===== config.mk =====
export PLATFORM = asap7
export DESIGN_NAME = inst_fetch
export DESIGN_NICKNAME = d
export VERILOG_FILES = /design/src/rtl/inst_fetch.sv
export SDC_FILE = /design/constraint.sdc
export NUM_CORES = 1
export LEC_CHECK = 0
export ABC_AREA = 1
export ABC_CLOCK_PERIOD_IN_PS = 490
export BUFFER_PORTS_ARGS = -buffer_cell BUFx4_ASAP7_75t_R
export CORE_MARGIN = 2.5
export CORE_UTILIZATION = 40
export CORNER = BC
export DETAILED_ROUTE_END_ITERATION = 6
export MAX_ROUTING_LAYER = M5
export PLACE_DENSITY = 0.74
export SYNTH_ARGS = -nofsm -noshare
export SYNTH_HDL_FRONTEND = slang
export SYNTH_SLANG_ARGS = --single-unit

===== constraint.sdc =====
# times in ps, capacitances in fF
create_clock -name clk -period 490 [get_ports clk]
set_input_delay 73.5 -clock clk [delete_from_list [all_inputs] [get_ports clk]]
set_output_delay 73.5 -clock clk [all_outputs]
set_load 1 [all_outputs]

===== src/rtl/inst_fetch.sv =====
// inst_fetch: instruction fetch unit for the multi-cycle RISC-V core.
// Owns the PC and instruction register, runs demand fetches against a
// variable-latency instruction memory (req/ack with timeout) and exposes
// the decoded instruction fields to the control unit.
// Optional feature macro: IF_PREFETCH_EN builds a one-entry prefetch buffer
// that is filled after every completed fetch to hide memory latency.
module inst_fetch #(
   parameter logic [31:0] RESET_PC = 32'h0000_0000,
   parameter int          TIMEOUT  = 16
) (
   input  logic        clk,
   input  logic        rst,
   input  logic        IR_Write,
   input  logic        PC_Write,
   input  logic        imem_ack,
   input  logic [31:0] imem_rdata,
   output logic        imem_req,
   output logic [31:0] imem_addr,
   output logic [31:0] pc,
   output logic [31:0] ir,
   output logic [6:0]  opcode,
   output logic [2:0]  funct3,
   output logic [6:0]  funct7,
   output logic [4:0]  rd,
   output logic [4:0]  rs1,
   output logic [4:0]  rs2,
   output logic        if_busy,
   output logic        if_err
);

   localparam int          TW    = $clog2(TIMEOUT + 1);
   localparam logic [TW-1:0] TLAST = TW'(TIMEOUT - 1);
   localparam logic [31:0] NOP   = 32'h0000_0013;

   localparam logic [1:0]  IDLE  = 2'd0;
   localparam logic [1:0]  FETCH = 2'd1;
`ifdef IF_PREFETCH_EN
   localparam logic [1:0]  PREF  = 2'd2;
`endif

   logic [1:0]    state, state_nxt;
   logic [TW-1:0] tcnt, tcnt_nxt;
   logic          pc_inc, pc_inc_nxt;
   logic          req_nxt, busy_nxt, err_nxt;
   logic [31:0]   addr_nxt, pc_nxt, ir_nxt;
   logic [31:0]   pc_plus4;
   logic          timed_out;
`ifdef IF_PREFETCH_EN
   logic          pf_valid, pf_valid_nxt;
   logic [31:0]   pf_addr, pf_addr_nxt;
   logic [31:0]   pf_data, pf_data_nxt;
`endif

   assign opcode = ir[6:0];
   assign funct3 = ir[14:12];
   assign funct7 = ir[31:25];
   assign rd     = ir[11:7];
   assign rs1    = ir[19:15];
   assign rs2    = ir[24:20];

   assign pc_plus4  = pc + 32'd4;
   assign timed_out = imem_req && !imem_ack && (tcnt == TLAST);

   // Next-state decision: trigger handling, ack completion and timeout for
   // whichever access (demand or prefetch) is currently outstanding.
   always_comb begin
      state_nxt  = state;
      tcnt_nxt   = tcnt;
      pc_inc_nxt = pc_inc;
      req_nxt    = imem_req;
      addr_nxt   = imem_addr;
      busy_nxt   = if_busy;
      err_nxt    = if_err;
      pc_nxt     = pc;
      ir_nxt     = ir;
`ifdef IF_PREFETCH_EN
      pf_valid_nxt = pf_valid;
      pf_addr_nxt  = pf_addr;
      pf_data_nxt  = pf_data;
`endif
      case (state)
         IDLE: begin
            if (IR_Write) begin
`ifdef IF_PREFETCH_EN
               pf_valid_nxt = 1'b0;
               if (pf_valid && (pf_addr == pc)) begin
                  ir_nxt    = pf_data;
                  pc_nxt    = PC_Write ? pc_plus4 : pc;
                  state_nxt = PREF;
                  req_nxt   = 1'b1;
                  addr_nxt  = pc_nxt;
                  tcnt_nxt  = '0;
               end else begin
`endif
                  state_nxt  = FETCH;
                  req_nxt    = 1'b1;
                  addr_nxt   = pc;
                  busy_nxt   = 1'b1;
                  tcnt_nxt   = '0;
                  pc_inc_nxt = PC_Write;
`ifdef IF_PREFETCH_EN
               end
`endif
            end
         end
         FETCH: begin
            if (imem_ack) begin
               ir_nxt   = imem_rdata;
               pc_nxt   = pc_inc ? pc_plus4 : pc;
               busy_nxt = 1'b0;
               tcnt_nxt = '0;
`ifdef IF_PREFETCH_EN
               state_nxt = PREF;
               addr_nxt  = pc_nxt;
`else
               state_nxt = IDLE;
               req_nxt   = 1'b0;
`endif
            end else if (timed_out) begin
               ir_nxt    = NOP;
               err_nxt   = 1'b1;
               state_nxt = IDLE;
               req_nxt   = 1'b0;
               busy_nxt  = 1'b0;
               tcnt_nxt  = '0;
            end else begin
               tcnt_nxt = tcnt + TW'(1);
            end
         end
`ifdef IF_PREFETCH_EN
         PREF: begin
            if (imem_ack) begin
               tcnt_nxt = '0;
               if (IR_Write) begin
                  ir_nxt   = imem_rdata;
                  pc_nxt   = PC_Write ? pc_plus4 : pc;
                  addr_nxt = pc_nxt;
               end else begin
                  pf_data_nxt  = imem_rdata;
                  pf_addr_nxt  = imem_addr;
                  pf_valid_nxt = 1'b1;
                  state_nxt    = IDLE;
                  req_nxt      = 1'b0;
               end
            end else if (timed_out) begin
               pf_valid_nxt = 1'b0;
               tcnt_nxt     = '0;
               if (IR_Write) begin
                  state_nxt  = FETCH;
                  addr_nxt   = pc;
                  busy_nxt   = 1'b1;
                  pc_inc_nxt = PC_Write;
               end else begin
                  state_nxt = IDLE;
                  req_nxt   = 1'b0;
               end
            end else begin
               tcnt_nxt = tcnt + TW'(1);
               if (IR_Write) begin
                  state_nxt  = FETCH;
                  busy_nxt   = 1'b1;
                  pc_inc_nxt = PC_Write;
               end
            end
         end
`endif
         default: begin
            state_nxt = IDLE;
            req_nxt   = 1'b0;
            busy_nxt  = 1'b0;
            tcnt_nxt  = '0;
         end
      endcase
   end

   // State and output registers; reset abandons any in-flight request.
   always_ff @(posedge clk) begin
      if (rst) begin
         state     <= IDLE;
         tcnt      <= '0;
         pc_inc    <= 1'b0;
         imem_req  <= 1'b0;
         imem_addr <= RESET_PC;
         if_busy   <= 1'b0;
         if_err    <= 1'b0;
         pc        <= RESET_PC;
         ir        <= NOP;
      end else begin
         state     <= state_nxt;
         tcnt      <= tcnt_nxt;
         pc_inc    <= pc_inc_nxt;
         imem_req  <= req_nxt;
         imem_addr <= addr_nxt;
         if_busy   <= busy_nxt;
         if_err    <= err_nxt;
         pc        <= pc_nxt;
         ir        <= ir_nxt;
      end
   end

`ifdef IF_PREFETCH_EN
   // Prefetch buffer registers; only the valid flag needs a reset value.
   always_ff @(posedge clk) begin
      if (rst) begin
         pf_valid <= 1'b0;
         pf_addr  <= RESET_PC;
         pf_data  <= NOP;
      end else begin
         pf_valid <= pf_valid_nxt;
         pf_addr  <= pf_addr_nxt;
         pf_data  <= pf_data_nxt;
      end
   end
`endif

endmodule


===== asap7_excerpts/config.mk =====
# Some lines of asap7/config.mk
# The design's config.mk overrides what is set with ?=.
export DONT_USE_CELLS          = *x1p*_ASAP7* *xp*_ASAP7*
export DONT_USE_CELLS          += SDF* ICG*
export IO_PLACER_H             ?= M4
export IO_PLACER_V             ?= M5
export MIN_ROUTING_LAYER       ?= M2
export MIN_CLK_ROUTING_LAYER   ?= M4
export MAX_ROUTING_LAYER       ?= M7

===== asap7_excerpts/tech.lef =====
# Some lines of asap7/lef/asap7_tech_1x_201209.lef
LAYER M1
  TYPE ROUTING ;
  DIRECTION VERTICAL ;
  PITCH 0.036 ;
  WIDTH 0.018 ;
END M1
LAYER M2
  TYPE ROUTING ;
  DIRECTION HORIZONTAL ;
  WIDTH 0.018 ;
  PITCH 0.045 0.036 ;
END M2
LAYER M3
  TYPE ROUTING ;
  DIRECTION VERTICAL ;
  PITCH 0.036 ;
  WIDTH 0.018 ;
END M3
LAYER M4
  TYPE ROUTING ;
  DIRECTION HORIZONTAL ;
  PITCH 0.048 ;
  WIDTH 0.024 ;
END M4
LAYER M5
  TYPE ROUTING ;
  DIRECTION VERTICAL ;
  PITCH 0.048 ;
  WIDTH 0.024 ;
END M5
LAYER M6
  TYPE ROUTING ;
  DIRECTION HORIZONTAL ;
  PITCH 0.064 ;
  WIDTH 0.032 ;
END M6
LAYER M7
  TYPE ROUTING ;
  DIRECTION VERTICAL ;
  PITCH 0.064 ;
  WIDTH 0.032 ;
  TYPE ROUTING ;
  DIRECTION VERTICAL ;
END M7
# Some lines of asap7/lef/asap7sc7p5t_28_R_1x_220121a.lef
SITE asap7sc7p5t
  CLASS CORE ;
  SIZE 0.054 BY 0.270 ;
END asap7sc7p5t

===== asap7_excerpts/setRC.tcl =====
# Some lines of asap7/setRC.tcl
# Resistance in kohm and capacitance in fF, per um of wire. Final timing uses extracted values instead.
set_layer_rc -layer M2 -resistance 4.62311E-02 -capacitance 1.84542E-01
set_layer_rc -layer M3 -resistance 3.63251E-02 -capacitance 1.53955E-01
set_layer_rc -layer M4 -resistance 2.03083E-02 -capacitance 1.89434E-01
set_layer_rc -layer M5 -resistance 1.93005E-02 -capacitance 1.71593E-01
set_layer_rc -layer M6 -resistance 1.18619E-02 -capacitance 1.76146E-01
set_layer_rc -layer M7 -resistance 1.25311E-02 -capacitance 1.47030E-01
set_wire_rc -signal -resistance 3.23151E-02 -capacitance 1.73323E-01
set_wire_rc -clock -resistance 5.13971E-02 -capacitance 1.44549E-01

===== asap7_excerpts/cells.lib =====
/* Parts of the Liberty data used for synthesis and timing (excerpt, values as in the source).
   Cells: for some kinds of gate, the type with the most total area after synthesis of the first
   run. It also covers part of the worst setup path after synthesis of the first run. Delay tables
   are given for some arcs of that path, cut to the rows and columns near its slews and loads. The
   other tables are samples, cut to their first index points. All files have the units and
   conditions of the first. Other cells, attributes and tables are omitted. */
/* asap7/lib/NLDM/asap7sc7p5t_AO_RVT_FF_nldm_211120.lib.gz */
library (asap7sc7p5t_AO_RVT_FF_nldm_211120) {
  delay_model : table_lookup;
  capacitive_load_unit (1,ff);
  leakage_power_unit : "1pW";
  time_unit : "1ps";
  voltage_unit : "1V";
  input_threshold_pct_fall : 50;
  input_threshold_pct_rise : 50;
  nom_temperature : 0;
  nom_voltage : 0.77;
  output_threshold_pct_fall : 50;
  output_threshold_pct_rise : 50;
  slew_lower_threshold_pct_fall : 10;
  slew_lower_threshold_pct_rise : 10;
  slew_upper_threshold_pct_fall : 90;
  slew_upper_threshold_pct_rise : 90;
  operating_conditions (PVT_0P77V_0C) {
    process : 1;
    temperature : 0;
    voltage : 0.77;
  }
  lu_table_template (delay_template_7x7_x1) {
    variable_1 : input_net_transition;
    variable_2 : total_output_net_capacitance;
  }
  cell (AO21x2_ASAP7_75t_R) {
    area : 0.10206;
    pin (Y) {
      direction : output;
      function : "(A1 * A2) + (B)";
      timing () {
        related_pin : "A1";
        timing_sense : positive_unate;
        timing_type : combinational;
        cell_fall (delay_template_7x7_x1) {
          index_1 ("10, 20");
          index_2 ("1.44, 2.88, 5.76");
          values ( \
            "18.8676, 21.3542, 25.482", \
            "22.0523, 24.496, 28.6071" \
          );
        }
      }
    }
    pin (A1) {
      direction : input;
      capacitance : 0.619635;
    }
    pin (A2) {
      direction : input;
      capacitance : 0.635558;
    }
    pin (B) {
      direction : input;
      capacitance : 0.635811;
    }
  }
}
/* asap7/lib/NLDM/asap7sc7p5t_INVBUF_RVT_FF_nldm_220122.lib.gz */
library (asap7sc7p5t_INVBUF_RVT_FF_nldm_211120) {
  lu_table_template (delay_template_7x7_x1) {
    variable_1 : input_net_transition;
    variable_2 : total_output_net_capacitance;
  }
  cell (BUFx6f_ASAP7_75t_R) {
    area : 0.1458;
    pin (Y) {
      direction : output;
      function : "A";
      timing () {
        related_pin : "A";
        timing_sense : positive_unate;
        timing_type : combinational;
        cell_fall (delay_template_7x7_x1) {
          index_1 ("5, 10");
          index_2 ("2.88, 5.76, 11.52");
          values ( \
            "11.6621, 13.293, 16.0337", \
            "13.3651, 14.9841, 17.745" \
          );
        }
      }
    }
    pin (A) {
      direction : input;
      capacitance : 1.33316;
    }
  }
  cell (INVx1_ASAP7_75t_R) {
    area : 0.04374;
    leakage_power () {
      value : 32.6162;
    }
    pin (Y) {
      direction : output;
      function : "!A";
    }
    pin (A) {
      direction : input;
      capacitance : 0.683716;
    }
  }
}
/* asap7/lib/NLDM/asap7sc7p5t_OA_RVT_FF_nldm_211120.lib.gz */
library (asap7sc7p5t_OA_RVT_FF_nldm_211120) {
  cell (OAI21x1_ASAP7_75t_R) {
    area : 0.11664;
    leakage_power () {
      value : 91.5746;
    }
    pin (Y) {
      direction : output;
      function : "(!A1 * !A2) + (!B)";
    }
    pin (A1) {
      direction : input;
      capacitance : 1.23921;
    }
    pin (A2) {
      direction : input;
      capacitance : 1.07892;
    }
    pin (B) {
      direction : input;
      capacitance : 1.37889;
    }
  }
}
/* asap7/lib/NLDM/asap7sc7p5t_SIMPLE_RVT_FF_nldm_211120.lib.gz */
library (asap7sc7p5t_SIMPLE_RVT_FF_nldm_250407) {
  lu_table_template (delay_template_7x7) {
    variable_1 : input_net_transition;
    variable_2 : total_output_net_capacitance;
  }
  cell (NAND2x1_ASAP7_75t_R) {
    area : 0.08748;
    cell_leakage_power : 73.0228;
    leakage_power () {
      value : 73.0228;
    }
    pin (Y) {
      direction : output;
      function : "(!A) + (!B)";
    }
    pin (A) {
      direction : input;
      capacitance : 1.07898;
    }
    pin (B) {
      direction : input;
      capacitance : 1.08055;
    }
  }
  cell (NAND2x2_ASAP7_75t_R) {
    area : 0.1458;
    pin (Y) {
      direction : output;
      function : "(!A) + (!B)";
      timing () {
        related_pin : "B";
        timing_sense : negative_unate;
        timing_type : combinational;
        cell_rise (delay_template_7x7) {
          index_1 ("20, 40, 80");
          index_2 ("1.44, 2.88");
          values ( \
            "10.1703, 12.9648", \
            "13.4707, 17.103", \
            "18.4065, 23.1983" \
          );
        }
      }
    }
    pin (A) {
      direction : input;
      capacitance : 2.09909;
    }
    pin (B) {
      direction : input;
      capacitance : 2.22176;
    }
  }
  cell (NAND3x2_ASAP7_75t_R) {
    area : 0.2916;
    pin (Y) {
      direction : output;
      function : "(!A) + (!B) + (!C)";
      timing () {
        related_pin : "C";
        timing_sense : negative_unate;
        timing_type : combinational;
        cell_rise (delay_template_7x7) {
          index_1 ("5, 10");
          index_2 ("11.52, 23.04");
          values ( \
            "25.0695, 40.6003", \
            "26.7509, 42.2988" \
          );
        }
      }
    }
    pin (A) {
      direction : input;
      capacitance : 2.8911;
    }
    pin (B) {
      direction : input;
      capacitance : 2.82094;
    }
    pin (C) {
      direction : input;
      capacitance : 2.6173;
    }
  }
  cell (NOR2x1_ASAP7_75t_R) {
    area : 0.08748;
    cell_leakage_power : 45.8729;
    leakage_power () {
      value : 45.8729;
    }
    pin (Y) {
      direction : output;
      function : "(!A * !B)";
    }
    pin (A) {
      direction : input;
      capacitance : 1.08944;
    }
    pin (B) {
      direction : input;
      capacitance : 1.10419;
    }
  }
  cell (NOR2x2_ASAP7_75t_R) {
    area : 0.1458;
    pin (Y) {
      direction : output;
      function : "(!A * !B)";
      timing () {
        related_pin : "B";
        timing_sense : negative_unate;
        timing_type : combinational;
        cell_rise (delay_template_7x7) {
          index_1 ("10, 20");
          index_2 ("1.44, 2.88");
          values ( \
            "7.48035, 9.57951", \
            "9.25752, 12.0381" \
          );
        }
        cell_fall (delay_template_7x7) {
          index_1 ("40, 80");
          index_2 ("2.88, 5.76, 11.52, 23.04");
          values ( \
            "14.6501, 20.1329, 28.7236, 42.6161", \
            "18.793, 26.023, 37.358, 54.6758" \
          );
        }
      }
    }
    pin (A) {
      direction : input;
      capacitance : 2.10831;
    }
    pin (B) {
      direction : input;
      capacitance : 2.22658;
    }
  }
}
/* asap7/lib/NLDM/asap7sc7p5t_SEQ_RVT_FF_nldm_220123.lib */
library (asap7sc7p5t_SEQ_RVT_FF_nldm_220123) {
  power_lut_template (passive_power_template_7x1) {
    variable_1 : input_transition_time;
  }
  cell (DFFHQNx1_ASAP7_75t_R) {
    area : 0.2916;
    leakage_power () {
      value : 150.698;
    }
    pin (QN) {
      direction : output;
      function : "IQN";
    }
    pin (CLK) {
      direction : input;
      capacitance : 0.52201;
      internal_power () {
        when : "(!D * !QN)";
        fall_power (passive_power_template_7x1) {
          index_1 ("5, 10");
          values ( \
            "0.729938, 0.724046" \
          );
        }
      }
    }
    pin (D) {
      direction : input;
      capacitance : 0.62135;
    }
    ff (IQN,IQNN) {
      clocked_on : "CLK";
      next_state : "!D";
    }
  }
}

== After elaboration in Yosys (flattened, before gate mapping) ==
Index checks and enable logic that the tools add are counted.

* $add $sub $neg: 2
* Shifts and indexed selects: 0
* Multiplexer cells: 14
* Reductions and logical operators: 10
* Bitwise operators: 1
* Order comparisons: 0
* $mul: 0
* Div/mod/pow operators: 0
* Eq/ne operators: 4

{| class="wikitable"
|+ Operator list
! operator !! count
|-
| 32-bit 2-to-1 mux || 2
|-
| 32-bit by 3-bit adder with 32-bit output, second input constant || 1
|-
| 5-bit 2-to-1 mux || 3
|-
| 5-bit one-hot mux with 2 select lines || 1
|-
| 2-bit 2-to-1 mux || 3
|-
| 2-bit AND reduction || 3
|-
| 3-bit AND reduction || 2
|-
| 5-bit by 1-bit adder with 5-bit output, second input constant || 1
|-
| 5-bit by 4-bit equality test with 1-bit output, second input constant || 1
|-
| 2-bit one-hot mux with 2 select lines || 1
|-
| 1-bit 2-to-1 mux || 3
|-
| 3-bit != test, second input constant || 1
|-
| 2-bit by 1-bit equality test with 1-bit output, second input constant || 1
|-
| 1-bit logical AND || 2
|-
| 2-bit zero test || 1
|-
| 2-bit != test, second input constant || 1
|-
| 1-bit one-hot mux with 2 select lines || 1
|-
| 2-bit nonzero test || 1
|-
| 1-bit zero test || 1
|-
| 1-bit NOT || 1
|}

* Latch bits: 0
* Logic and storage cells: 39
* Bits in writable memories: 0
* Register bits after elaboration: 106
* Memories kept: 0
* Bits of input ports: 37
* Output and inout port bits: 131
* Memory bits (read-only): 0

== Logic depth before layout (Yosys ltp) ==
Gate-level depths: netlist of the first run.

* Depth after elaboration: 6
* Mapped depth: 9
* Gate-level depth less buffers: 8

== Least setup slack after synthesis of the first run ==
OpenSTA, ideal clock, no wires.

* Path type: input to register
* Start: in imem_ack
* End: reg pc[14]
* Arrival time: 190.8 ps
* Stages: 7
* Library setup time: 15.2 ps
* Buffers on the path: 1
* Required time: 474.8 ps
* Setup slack: 284.0 ps
* Cell sequence: BUFx6f -> NAND3x2 -> NOR2x2 -> NAND2x2 -> NOR2x1 -> AO21x2 -> NOR2x2

* Longest elaborated chain between the ends: 1

{| class="wikitable"
|+ RTL lines
! item !! line !! source
|-
| from (decl) || 15 || <nowiki>input logic imem_ack,</nowiki>
|-
| 3-bit AND reduction (no source line) || -- ||
|-
| to (signal assigned) || 196 || <nowiki>pc <= pc_nxt;</nowiki>
|-
| to (decl) || 19 || <nowiki>output logic [31:0] pc,</nowiki>
|}

No other way between the ends.
A chain may end at the register's enable or synchronous reset.

== Use of the excerpt's cells after synthesis of the first run ==
{| class="wikitable"
|+ Instances and area
! cell !! count !! total area (µm²)
|-
| DFFHQNx1 || 100 || 29.160
|-
| NAND2x1 || 104 || 9.098
|-
| OAI21x1 || 49 || 5.715
|-
| NOR2x1 || 60 || 5.249
|-
| INVx1 || 114 || 4.986
|-
| NAND3x2 || 2 || 0.583
|-
| NAND2x2 || 3 || 0.437
|-
| BUFx6f || 2 || 0.292
|-
| NOR2x2 || 2 || 0.292
|-
| AO21x2 || 1 || 0.102
|-
| types not in the excerpt (16) || 216 || 22.351
|-
| total || 653 || 78.265
|}

== Cell delays on the worst setup path before layout of the first run ==
OpenSTA, ideal clock, no wires.

* Path type: input to register
* Input arrival: 73.5 ps

{| class="wikitable"
|+ Arc by arc
! cell !! timing arc !! edge in and out !! input slew (ps) !! fanout !! output load (fF) !! cell delay (ps) !! arrival at the output (ps)
|-
| BUFx6f || A->Y || fall->fall || 0.0 || 5 || 6.59 || 12.0 || 85.5
|-
| NAND3x2 || C->Y || fall->rise || 9.0 || 8 || 12.53 || 27.8 || 113.3
|-
| NOR2x2 || B->Y || rise->fall || 48.4 || 5 || 7.96 || 24.9 || 138.1
|-
| NAND2x2 || B->Y || fall->rise || 30.4 || 2 || 1.71 || 12.5 || 150.6
|-
| NOR2x1 || B->Y || rise->fall || 14.2 || 2 || 1.72 || 10.8 || 161.4
|-
| AO21x2 || A1->Y || fall->fall || 19.2 || 1 || 2.22 || 23.1 || 184.5
|-
| NOR2x2 || B->Y || fall->rise || 10.1 || 1 || 0.62 || 6.3 || 190.8
|}

* Arrival time: 190.8 ps
* Required time: 474.8 ps
* Setup slack: 284.0 ps

==> run summary, run 1 <==
CP endpoint kind - register
Synth Warn # - 1
WHS Path Cells - 1
Die Footprint - 361 um^2
Slowest library cell on the worst path - DFFHQNx1
Main area contributors after synthesis - DFFHQNx1, NAND2x1, OAI21x1
Cell count after synthesis - 653
Leak Pwr - 58.8 nW
Layout area overhead - 21.5%
Mapped Avg Cell Area - 0.120 um^2
Die H - 19.0 um
Synth Flop Type - DFFHQNx1
Synthesized area - 78.3 um^2
First-pass GRT wire length - 2.70 mm
WL/cell - 2.03 um
Antenna viol nets, final - 0
Number of non-filler instances in the completed layout - 870
VDD IR-drop max - 1900 uV
CTS max path bufs - 2
DRC - 0
Fin area - 95.1 um^2
Most frequent cell after synthesis - INVx1
DP Area - 93.1 um^2
Core area - 192 um^2
1st-iter DRT viols - 143
Largest net degree at the start of global routing - 63
GR Overflow Total - 0
Clock transition at path regs - 23 ps
Critical path class - reg -> reg
Hold EP - ir[4]
Die width - 19.0 um
Worst path top cell family by delay - flip-flops
Tcrit/Tclk final - 66.9%
Seq cells post-synth - 100
Post-placement cell count - 854
Fmax - 3.05 GHz
Via count of the routed design - 5295
Crit-path cells - BUFx3, NAND2x2, OA211x2
ANT cells - 0
Critical Path RT - 531 ps
First-pass DRT Iterations - 3
Std cell rows - 51
GPL Wtd Cong - 0.595
Hold Path Class - reg -> reg
HP Start - ir[4]
Worst-Margin Slew - 214 ps
CTS root buf - BUFx4
Final WL - 1.77 mm
Fin nets - 800
Post_cts resized - 0
Synth cell types - 26
PD cells - 6690 nW/um^2
Worst path bufs/invs - 1
Share of cells above drive strength 1 - 33.2%
Worst endpoint data arrival time - 368 ps
CTS buffer count - 9
Critical path's largest stage delay - 97 ps
R2R Path Start - if_busy
Max-slew headroom - 33.0%
Layout Skew - 3.80 ps
Fill cells - 993
Slew Viols, Final - 0
Cts hold-fix bufs - 0
Final Hold Fails - 0
Total GRT Usage - 7.66%
Vias per cell - 6.09
Top-area cell type share of the netlist area - 37.3%
IO Count - 168
Initial Utilization - 40.8%
Setup TNS - 0 ps
RR Endpoint - imem_addr[27]
FFs w/ async S/R, synth - 0%
Postcts setup bufs - 0
Total of max-cap violations - 0
CP Launch Type - register
Vias in the first global route - 4901
Status - finished, final reports clean
Final Util - 49.6%
Post-synthesis sequential area ratio - 37.3%
Total clock sinks - 100
Tmin final - 328 ps
# port buffers - 163
Final setup vio count - 0
Biggest area consumer among synthesized cells - DFFHQNx1
CTS tree - built
Worst r2r path cells - 3
RSZ-0062 raised after global routing - false
Crit-path max FO - 62
Hold_ws - 36.9 ps
Commonest cells post-synth - INVx1, NAND2x1, DFFHQNx1
R2r setup slk - 162 ps
Worst skew pair latency - 50 ps
CTS H-tree lvls - 3
Detailed Place HPWL - 1.44 mm
==> how the worst max path moves through the flow <==
stage | cells past startpoint | endpoint | startpoint
after global routing | 3 | imem_addr[27] | if_busy
after floorplan | 7 | pc[14] | imem_ack
final | 3 | imem_addr[27] | if_busy
after detailed placement | 3 | imem_addr[30] | if_busy
after CTS | 3 | imem_addr[30] | if_busy
after global placement | 3 | imem_addr[27] | if_busy
==> per-layer routing <==
metal  up-vias  wire length, um  GRT usage [%]
M1        2202                -              -
M2        2729              710           12.7
M3         259              765           10.6
M4         105              172           2.87
M5           0              119           2.82
M6           0                0              -
M7           -                0              -
==> power breakdown <==
part	total (W)	leakage, nW	internal [W]	switching (W)
Clock	0.000204	1.69	0.0000950	0.000109
Combinational	0.000103	40.8	0.0000541	0.0000485
Sequential	0.000330	16.3	0.000321	0.00000915
Total	0.000637	58.8	0.000470	0.000167
==> cells in the final DEF (no fill, tap or decap), drive strengths merged <==
master and n:
BUF 180, AO221 1, INV 119, AO21 6, AND2 19, NOR3 14, AND3 11, OAI21 49
OA21 6, OA211 34, NAND2 107, NAND3 13, AOI21 41, NOR2 62, TIELO 4, AOI211 2
DFFHQN 100
==> final cells by class <==
class / instances / area, um^2 / area share [%]
multi-input cells: 365 / 38.6 / 40.6
flip-flops and latches: 100 / 29.2 / 30.7
repair buffers: 167 / 17.0 / 17.9
inverters: 116 / 5.18 / 5.44
well taps: 102 / 2.97 / 3.13
clock buffers: 13 / 1.74 / 1.82
clock inverters: 3 / 0.292 / 0.307
tie cells: 4 / 0.175 / 0.184
==> registers in the layout (all words and copies together) (netlist names) <==
name	flops
ir	32
imem_addr	30
pc	30
tcnt	5
if_busy	1
if_err	1
pc_inc	1
==> worst reg2reg max path, stage delays in order, from the launching register on <==
cell and delay (ps):
DFFHQNx1 97, BUFx3 56, NAND2x2 99, OA211x2 67
==> stage by stage <==
step	setup WS (ps)	power, W
after global placement	178	0.000446
after detailed placement	173	0.000446
after CTS	172	0.000642
after floorplan	284	0.000407
final	162	0.000637
after global routing	152	0.000655
==> cell families after synthesis <==
kind of cell | Yosys count | share of synthesized area, %
other cells | 1 | 0.0559
flops | 100 | 37.3
buf+inv | 187 | 13.5
simple gates | 226 | 28.7
compound gates | 139 | 20.6
Note: power is estimated with default switching activity, not from simulation.
==> run 2, diff against run 1 <==
--- a/config.mk
+++ b/config.mk
@@ -6,7 +6,7 @@
 export NUM_CORES = 1
 export LEC_CHECK = 0
 export ABC_AREA = 1
-export ABC_CLOCK_PERIOD_IN_PS = 490
+export ABC_CLOCK_PERIOD_IN_PS = 331
 export BUFFER_PORTS_ARGS = -buffer_cell BUFx4_ASAP7_75t_R
 export CORE_MARGIN = 2.5
 export CORE_UTILIZATION = 40
==> constraint.sdc (replaced) <==
# times in ps, capacitances in fF
create_clock -name clk -period 331 [get_ports clk]
set_input_delay 49.65 -clock clk [delete_from_list [all_inputs] [get_ports clk]]
set_output_delay 49.65 -clock clk [all_outputs]
set_load 1 [all_outputs]
==> run 2 against run 1 <==
  * Sequential share of layout area is essentially flat
  * Utilization grew 0.068 points
  * Largest cell class unchanged
  * Wire length is essentially flat
  * Final cell count grew 0.34%
  * Non-clock buffer count grew 3
  * First-iteration DRC count shrank 37%
  * Critical endpoint is now ir[13]
  * Critical path type unchanged
  * Fmax grew 36%
  * Setup slack lost 71 ps
  * Sequential cell count is the same
  * Combinational power grew 50%
  * Global-route usage grew 0.14 points
  * Clock skew is essentially flat
  * Largest power group unchanged
==> run summary, run 2 (synthesis gave the netlist of run 1 again) <==
Max-slew headroom - 54.5% (was 33.0%)
Share of cells above drive strength 1 - 33.5% (was 33.2%)
Routing usage on M4 - 2.99% (was 2.87%)
CTS tree - built (unchanged)
Leak Pwr - 58.8 nW (about the same)
Grt M2 use - 12.8% (was 12.7%)
Gr busiest metal - M2 (unchanged)
DRC - 0 (unchanged)
P_int - 0.000660 W (was 0.000470 W)
Clock share of power - 29.5% (was 32.1%)
CTS root buf - BUFx4 (unchanged)
CTS max path bufs - 2 (unchanged)
WL/cell - 2.02 um (was 2.03 um)
Slew Viols, Final - 0 (unchanged)
DP Area - 93.5 um^2 (was 93.1 um^2)
WHS Path Cells - 3 (was 1)
Setup TNS - 0 ps (unchanged)
Fin nets - 803 (was 800)
Via count of the routed design - 5256 (was 5295)
Layout Skew - 3.77 ps (was 3.80 ps)
Hold EP - ir[27] (was ir[4])
Clock transition at path regs - 22 ps (was 23 ps)
Post_cts resized - 0 (unchanged)
Die H - 19.0 um (unchanged)
Total power - 0.000908 W (was 0.000637 W)
Fmax - 4.16 GHz (was 3.05 GHz)
RR Endpoint - ir[13] (was imem_addr[27])
Final Hold Fails - 0 (unchanged)
Initial Utilization - 40.8% (unchanged)
Worst-Margin Slew - 146 ps (was 214 ps)
HP Start - imem_rdata[27] (was ir[4])
Hold Path Class - in -> reg (was reg -> reg)
Final setup vio count - 0 (unchanged)
Final WL - 1.77 mm (about the same)
Postcts setup bufs - 0 (unchanged)
Tmin final - 240 ps (was 328 ps)
GPL Wtd Cong - 0.622 (was 0.595)
ANT cells - 0 (unchanged)
R2r setup slk - 91 ps (was 162 ps)
Layout area overhead - 21.7% (was 21.5%)
First-pass DRT Iterations - 3 (unchanged)
Top Registers - ir (32), imem_addr (30), pc (30) (unchanged)
CTS H-tree lvls - 3 (unchanged)
GR Util M3 - 10.9% (was 10.6%)
Detailed Place HPWL - 1.44 mm (about the same)
Worst skew pair latency - 51 ps (was 50 ps)
First-pass GRT wire length - 2.77 mm (was 2.70 mm)
Worst endpoint data arrival time - 278 ps (was 368 ps)
Cts hold-fix bufs - 0 (unchanged)
Std cell rows - 51 (unchanged)
Final Util - 49.6% (about the same)
RSZ-0062 raised after global routing - false (unchanged)
PD cells - 9530 nW/um^2 (was 6690 nW/um^2)
Status - finished, final reports clean (unchanged)
VDD IR-drop max - 2280 uV (was 1900 uV)
# port buffers - 163 (unchanged)
Die Footprint - 361 um^2 (unchanged)
Sequential power share - 53.6% (was 51.8%)
Largest net degree at the start of global routing - 63 (unchanged)
IO Count - 168 (unchanged)
R2R Path Start - if_busy (unchanged)
Reg with most FFs - ir (unchanged)
CP endpoint kind - register (unchanged)
Core area - 192 um^2 (unchanged)
Total clock sinks - 100 (unchanged)
Fin area - 95.2 um^2 (was 95.1 um^2)
Commonest non-fill, non-tap cell in the layout - BUFx4 (unchanged)
Max reg flops - 32 (unchanged)
Switching portion of total power - 27.3% (was 26.2%)
Critical Path RT - 368 ps (was 531 ps)
Comb pwr share - 16.9% (was 16.1%)
1st-iter DRT viols - 90 (was 143)
Die width - 19.0 um (unchanged)
CTS buffer count - 9 (unchanged)
Total GRT Usage - 7.79% (was 7.66%)
Vias in the first global route - 5069 (was 4901)
Crit-path max FO - 17 (was 62)
Vias per cell - 6.02 (was 6.09)
Antenna viol nets, final - 0 (unchanged)
Tcrit/Tclk final - 72.6% (was 66.9%)
Worst r2r path cells - 6 (was 3)
GR Overflow Total - 0 (unchanged)
Most frequent cells in the layout - BUFx4, INVx1, NAND2x1 (unchanged)
Total of max-cap violations - 0 (unchanged)
P_sw - 0.000248 W (was 0.000167 W)
Critical path class - reg -> reg (unchanged)
CP Launch Type - register (unchanged)
run 2: per-layer routing:
layer | wire [um] | vias up | share of wire, %
M3 | 766 | 269 | 43
M4 | 179 | 104 | 10
M7 | 0 | - | 0
M2 | 696 | 2674 | 39
M6 | 0 | 0 | 0
M5 | 124 | 0 | 7.0
M1 | - | 2209 | -
run 2: how the worst max path moves through the flow:
stage                       start     end  slack (ps)  depth (start not counted)
after floorplan             pc[2]  pc[14]         145                          7
after global placement    if_busy  ir[11]         103                          6
after detailed placement  if_busy  ir[17]         101                          6
after CTS                 if_busy  ir[13]          94                          6
after global routing      if_busy  ir[13]          85                          6
final                     if_busy  ir[13]          91                          6
run 2: layout make-up:
class / count / area (um^2)
clock inverter: 4 / 0.379
fill: 1014 / 96.6
timing repair buffer: 170 / 17.4
tap: 102 / 2.97
multi-input combinational: 365 / 38.6
tie: 4 / 0.175
sequential: 100 / 29.2
clock buffer: 12 / 1.34
inverter: 116 / 5.18
run 2: stage by stage:
stage	cells	setup WS, ps	hold slack, ps
after detailed placement	857	101	36.6
after global placement	857	103	36.2
final	873	90.6	18.5
after CTS	873	93.8	16.2
after global routing	873	85.4	15.8
after floorplan	656	145	35.2
run 2: power groups by stage:
| stage | sequential, W | clock (W) | combinational (W) |
|---|---|---|---|
| finish | 0.000486 | 0.000268 | 0.000154 |
| global route | 0.000487 | 0.000285 | 0.000163 |
| CTS | 0.000486 | 0.000274 | 0.000156 |
| detailed placement | 0.000505 | 0 | 0.000156 |
| global placement | 0.000505 | 0 | 0.000155 |
| floorplan | 0.000503 | 0 | 0.000101 |
run 2: worst max-delay path: stages (launching register included):
cell,delay [ps]
DFFHQNx1,71
NOR2x1,21
AND2x2,22
AOI21x1,49
BUFx6f,34
OAI21x1,10
AOI21x1,11
==> run 3, diff against run 2 <==
--- a/config.mk
+++ b/config.mk
@@ -6,7 +6,7 @@
 export NUM_CORES = 1
 export LEC_CHECK = 0
 export ABC_AREA = 1
-export ABC_CLOCK_PERIOD_IN_PS = 331
+export ABC_CLOCK_PERIOD_IN_PS = 240
 export BUFFER_PORTS_ARGS = -buffer_cell BUFx4_ASAP7_75t_R
 export CORE_MARGIN = 2.5
 export CORE_UTILIZATION = 40
==> constraint.sdc (replaced) <==
# times in ps, capacitances in fF
create_clock -name clk -period 240 [get_ports clk]
set_input_delay 36 -clock clk [delete_from_list [all_inputs] [get_ports clk]]
set_output_delay 36 -clock clk [all_outputs]
set_load 1 [all_outputs]
==> run 3 against run 2 <==
  * Final cell count up 0.34%
  * Sequential share of layout area down 0.44 points
  * Sequential cell count unchanged
  * Utilization grew 0.72 points
  * Via count up 1.4%
  * First-iteration DRC count is 2.2% lower
  * Hold slack worse by 14 ps
  * Global-route usage up 0.056 points
  * Clock power up 94%
  * Power is 55% higher
  * Critical path type unchanged
  * Largest cell class unchanged
  * Largest power group unchanged
==> run summary, run 3 (synthesis gave the netlist of run 1 again) <==
Status - finished, final reports clean (unchanged)
DRC - 0 (unchanged)
CP Launch Type - register (unchanged)
Critical Path RT - 282 ps (was 368 ps)
Total clock sinks - 100 (unchanged)
Worst path bufs/invs - 1 (unchanged)
VDD IR-drop max - 4710 uV (was 2280 uV)
CTS buffer count - 9 (unchanged)
Leak Pwr - 60.4 nW (was 58.8 nW)
Clock transition at path regs - 23 ps (was 22 ps)
Die width - 19.0 um (unchanged)
Cts hold-fix bufs - 0 (unchanged)
Worst path top cell family by delay - simple AND/OR/NAND/NOR gates (was flip-flops)
CTS max path bufs - 2 (unchanged)
Max reg flops - 32 (unchanged)
Fin nets - 806 (was 803)
Slowest library cell on the worst path - DFFHQNx1 (unchanged)
Postcts setup bufs - 0 (unchanged)
CTS root buf - BUFx4 (unchanged)
IO Count - 168 (unchanged)
PnR worst setup slack - 39.4 ps (was 90.6 ps)
Hold Path Class - in -> reg (unchanged)
Max-slew headroom - 77.5% (was 54.5%)
Fin area - 96.6 um^2 (was 95.2 um^2)
Reg with most FFs - ir (unchanged)
DP Area - 93.9 um^2 (was 93.5 um^2)
1st-iter DRT viols - 88 (was 90)
CP most frequent cell - NOR2x2 (was AOI21x1)
Post-place setup slack - 36.5 ps (was 101 ps)
GR Overflow Total - 0 (unchanged)
Worst endpoint data arrival time - 243 ps (was 278 ps)
Detailed Place HPWL - 1.48 mm (was 1.44 mm)
Antenna viol nets, final - 0 (unchanged)
Total of max-cap violations - 0 (unchanged)
Worst skew pair latency - 50 ps (was 51 ps)
Std cell rows - 51 (unchanged)
Vias per cell - 6.08 (was 6.02)
Most frequent cells in the layout - BUFx4, INVx1, NAND2x1 (unchanged)
CP endpoint kind - register (unchanged)
Total GRT Usage - 7.85% (was 7.79%)
# port buffers - 163 (unchanged)
First-pass GRT wire length - 2.77 mm (about the same)
Worst-Margin Slew - 72.1 ps (was 146 ps)
PD cells - 14500 nW/um^2 (was 9530 nW/um^2)
GPL Wtd Cong - 0.623 (was 0.622)
Layout area overhead - 23.4% (was 21.7%)
Largest net degree at the start of global routing - 33 (was 63)
Layout Skew - 3.49 ps (was 3.77 ps)
Slew Viols, Final - 0 (unchanged)
First-pass DRT Iterations - 4 (was 3)
Final setup vio count - 0 (unchanged)
Crit-path max FO - 8 (was 17)
CTS H-tree lvls - 3 (unchanged)
Vias in the first global route - 4948 (was 5069)
RSZ-0062 raised after global routing - false (unchanged)
Top Registers - ir (32), imem_addr (30), pc (30) (unchanged)
Critical path's largest stage delay - 68 ps (was 71 ps)
Core area - 192 um^2 (unchanged)
Setup TNS - 0 ps (unchanged)
Tmin final - 201 ps (was 240 ps)
Share of cells above drive strength 1 - 33.7% (was 33.5%)
Crit-path cells - INVx6, NAND3x2, NOR2x2, NAND2x2, NOR2x1, AO21x2, NOR2x2 (was NOR2x1, AND2x2, AOI21x1, BUFx6f, OAI21x1, AOI21x1)
Die H - 19.0 um (unchanged)
Fmax - 4.98 GHz (was 4.16 GHz)
Initial Utilization - 40.8% (unchanged)
Post_cts resized - 0 (unchanged)
Die Footprint - 361 um^2 (unchanged)
WL/cell - 2.06 um (was 2.02 um)
Critical path class - reg -> reg (unchanged)
Commonest non-fill, non-tap cell in the layout - BUFx4 (unchanged)
Tcrit/Tclk final - 83.6% (was 72.6%)
CTS tree - built (unchanged)
ANT cells - 0 (unchanged)
Final WL - 1.81 mm (was 1.77 mm)
Via count of the routed design - 5330 (was 5256)
Final Hold Fails - 0 (unchanged)
[run 3: worst reg2reg max path, delay by kind of cell (launching register included)]
| kind | cells | stage delay (ps) |
|---|---|---|
| and+or+nand+nor | 5 | 88 |
| AOI/OAI and AO/OA | 1 | 24 |
| DFF | 1 | 68 |
| buffers and inverters | 1 | 13 |
[run 3: path summary, 6_finish.rpt]
path / end / start / cells past startpoint / slack [ps]
setup / recovery: pc[14] / if_busy / 7 / 39
setup reg to reg: pc[14] / if_busy / 7 / 39
hold reg to reg: ir[1] / ir[1] / 1 / 37
hold / removal: ir[27] / imem_rdata[27] / 3 / 4
[run 3: report_power, final]
| group | internal (W) | switching, W | total [W] | leakage (nW) |
|---|---|---|---|---|
| clock network | 0.000298 | 0.000223 | 0.000521 | 2.47 |
| registers | 0.000655 | 0.0000157 | 0.000670 | 16.3 |
| logic | 0.000108 | 0.000103 | 0.000212 | 41.6 |
[run 3: metal layers]
layer	wire length (um)	GRT usage (%)	share of wire, %
M2	721	13.3	40
M3	801	11.1	44
M4	173	2.79	9.6
M5	111	2.50	6.1
M6	0	-	0
M7	0	-	0
[run 3: metrics by stage]
| stage | utilization [%] | hold slack [ps] | power [W] | std cells |
|---|---|---|---|---|
| finish | 50.4 | 4.36 | 0.00140 | 876 |
| CTS | 50.4 | 2.71 | 0.00141 | 876 |
| detailed placement | 48.9 | 36.5 | 0.000911 | 860 |
| global placement | 48.9 | 36.0 | 0.000910 | 860 |
| global route | 50.4 | 1.85 | 0.00144 | 876 |
| floorplan | - | 35.2 | 0.000832 | 656 |
[run 3: final cells by class]
| type | count | area [um^2] |
|---|---|---|
| clock inverter | 2 | 0.146 |
| clock buffer | 14 | 2.58 |
| tap | 102 | 2.97 |
| inverter | 116 | 5.18 |
| timing repair buffer | 173 | 17.8 |
| fill | 1008 | 95.2 |
| tie | 4 | 0.175 |
| sequential | 100 | 29.2 |
| multi-input combinational | 365 | 38.6 |
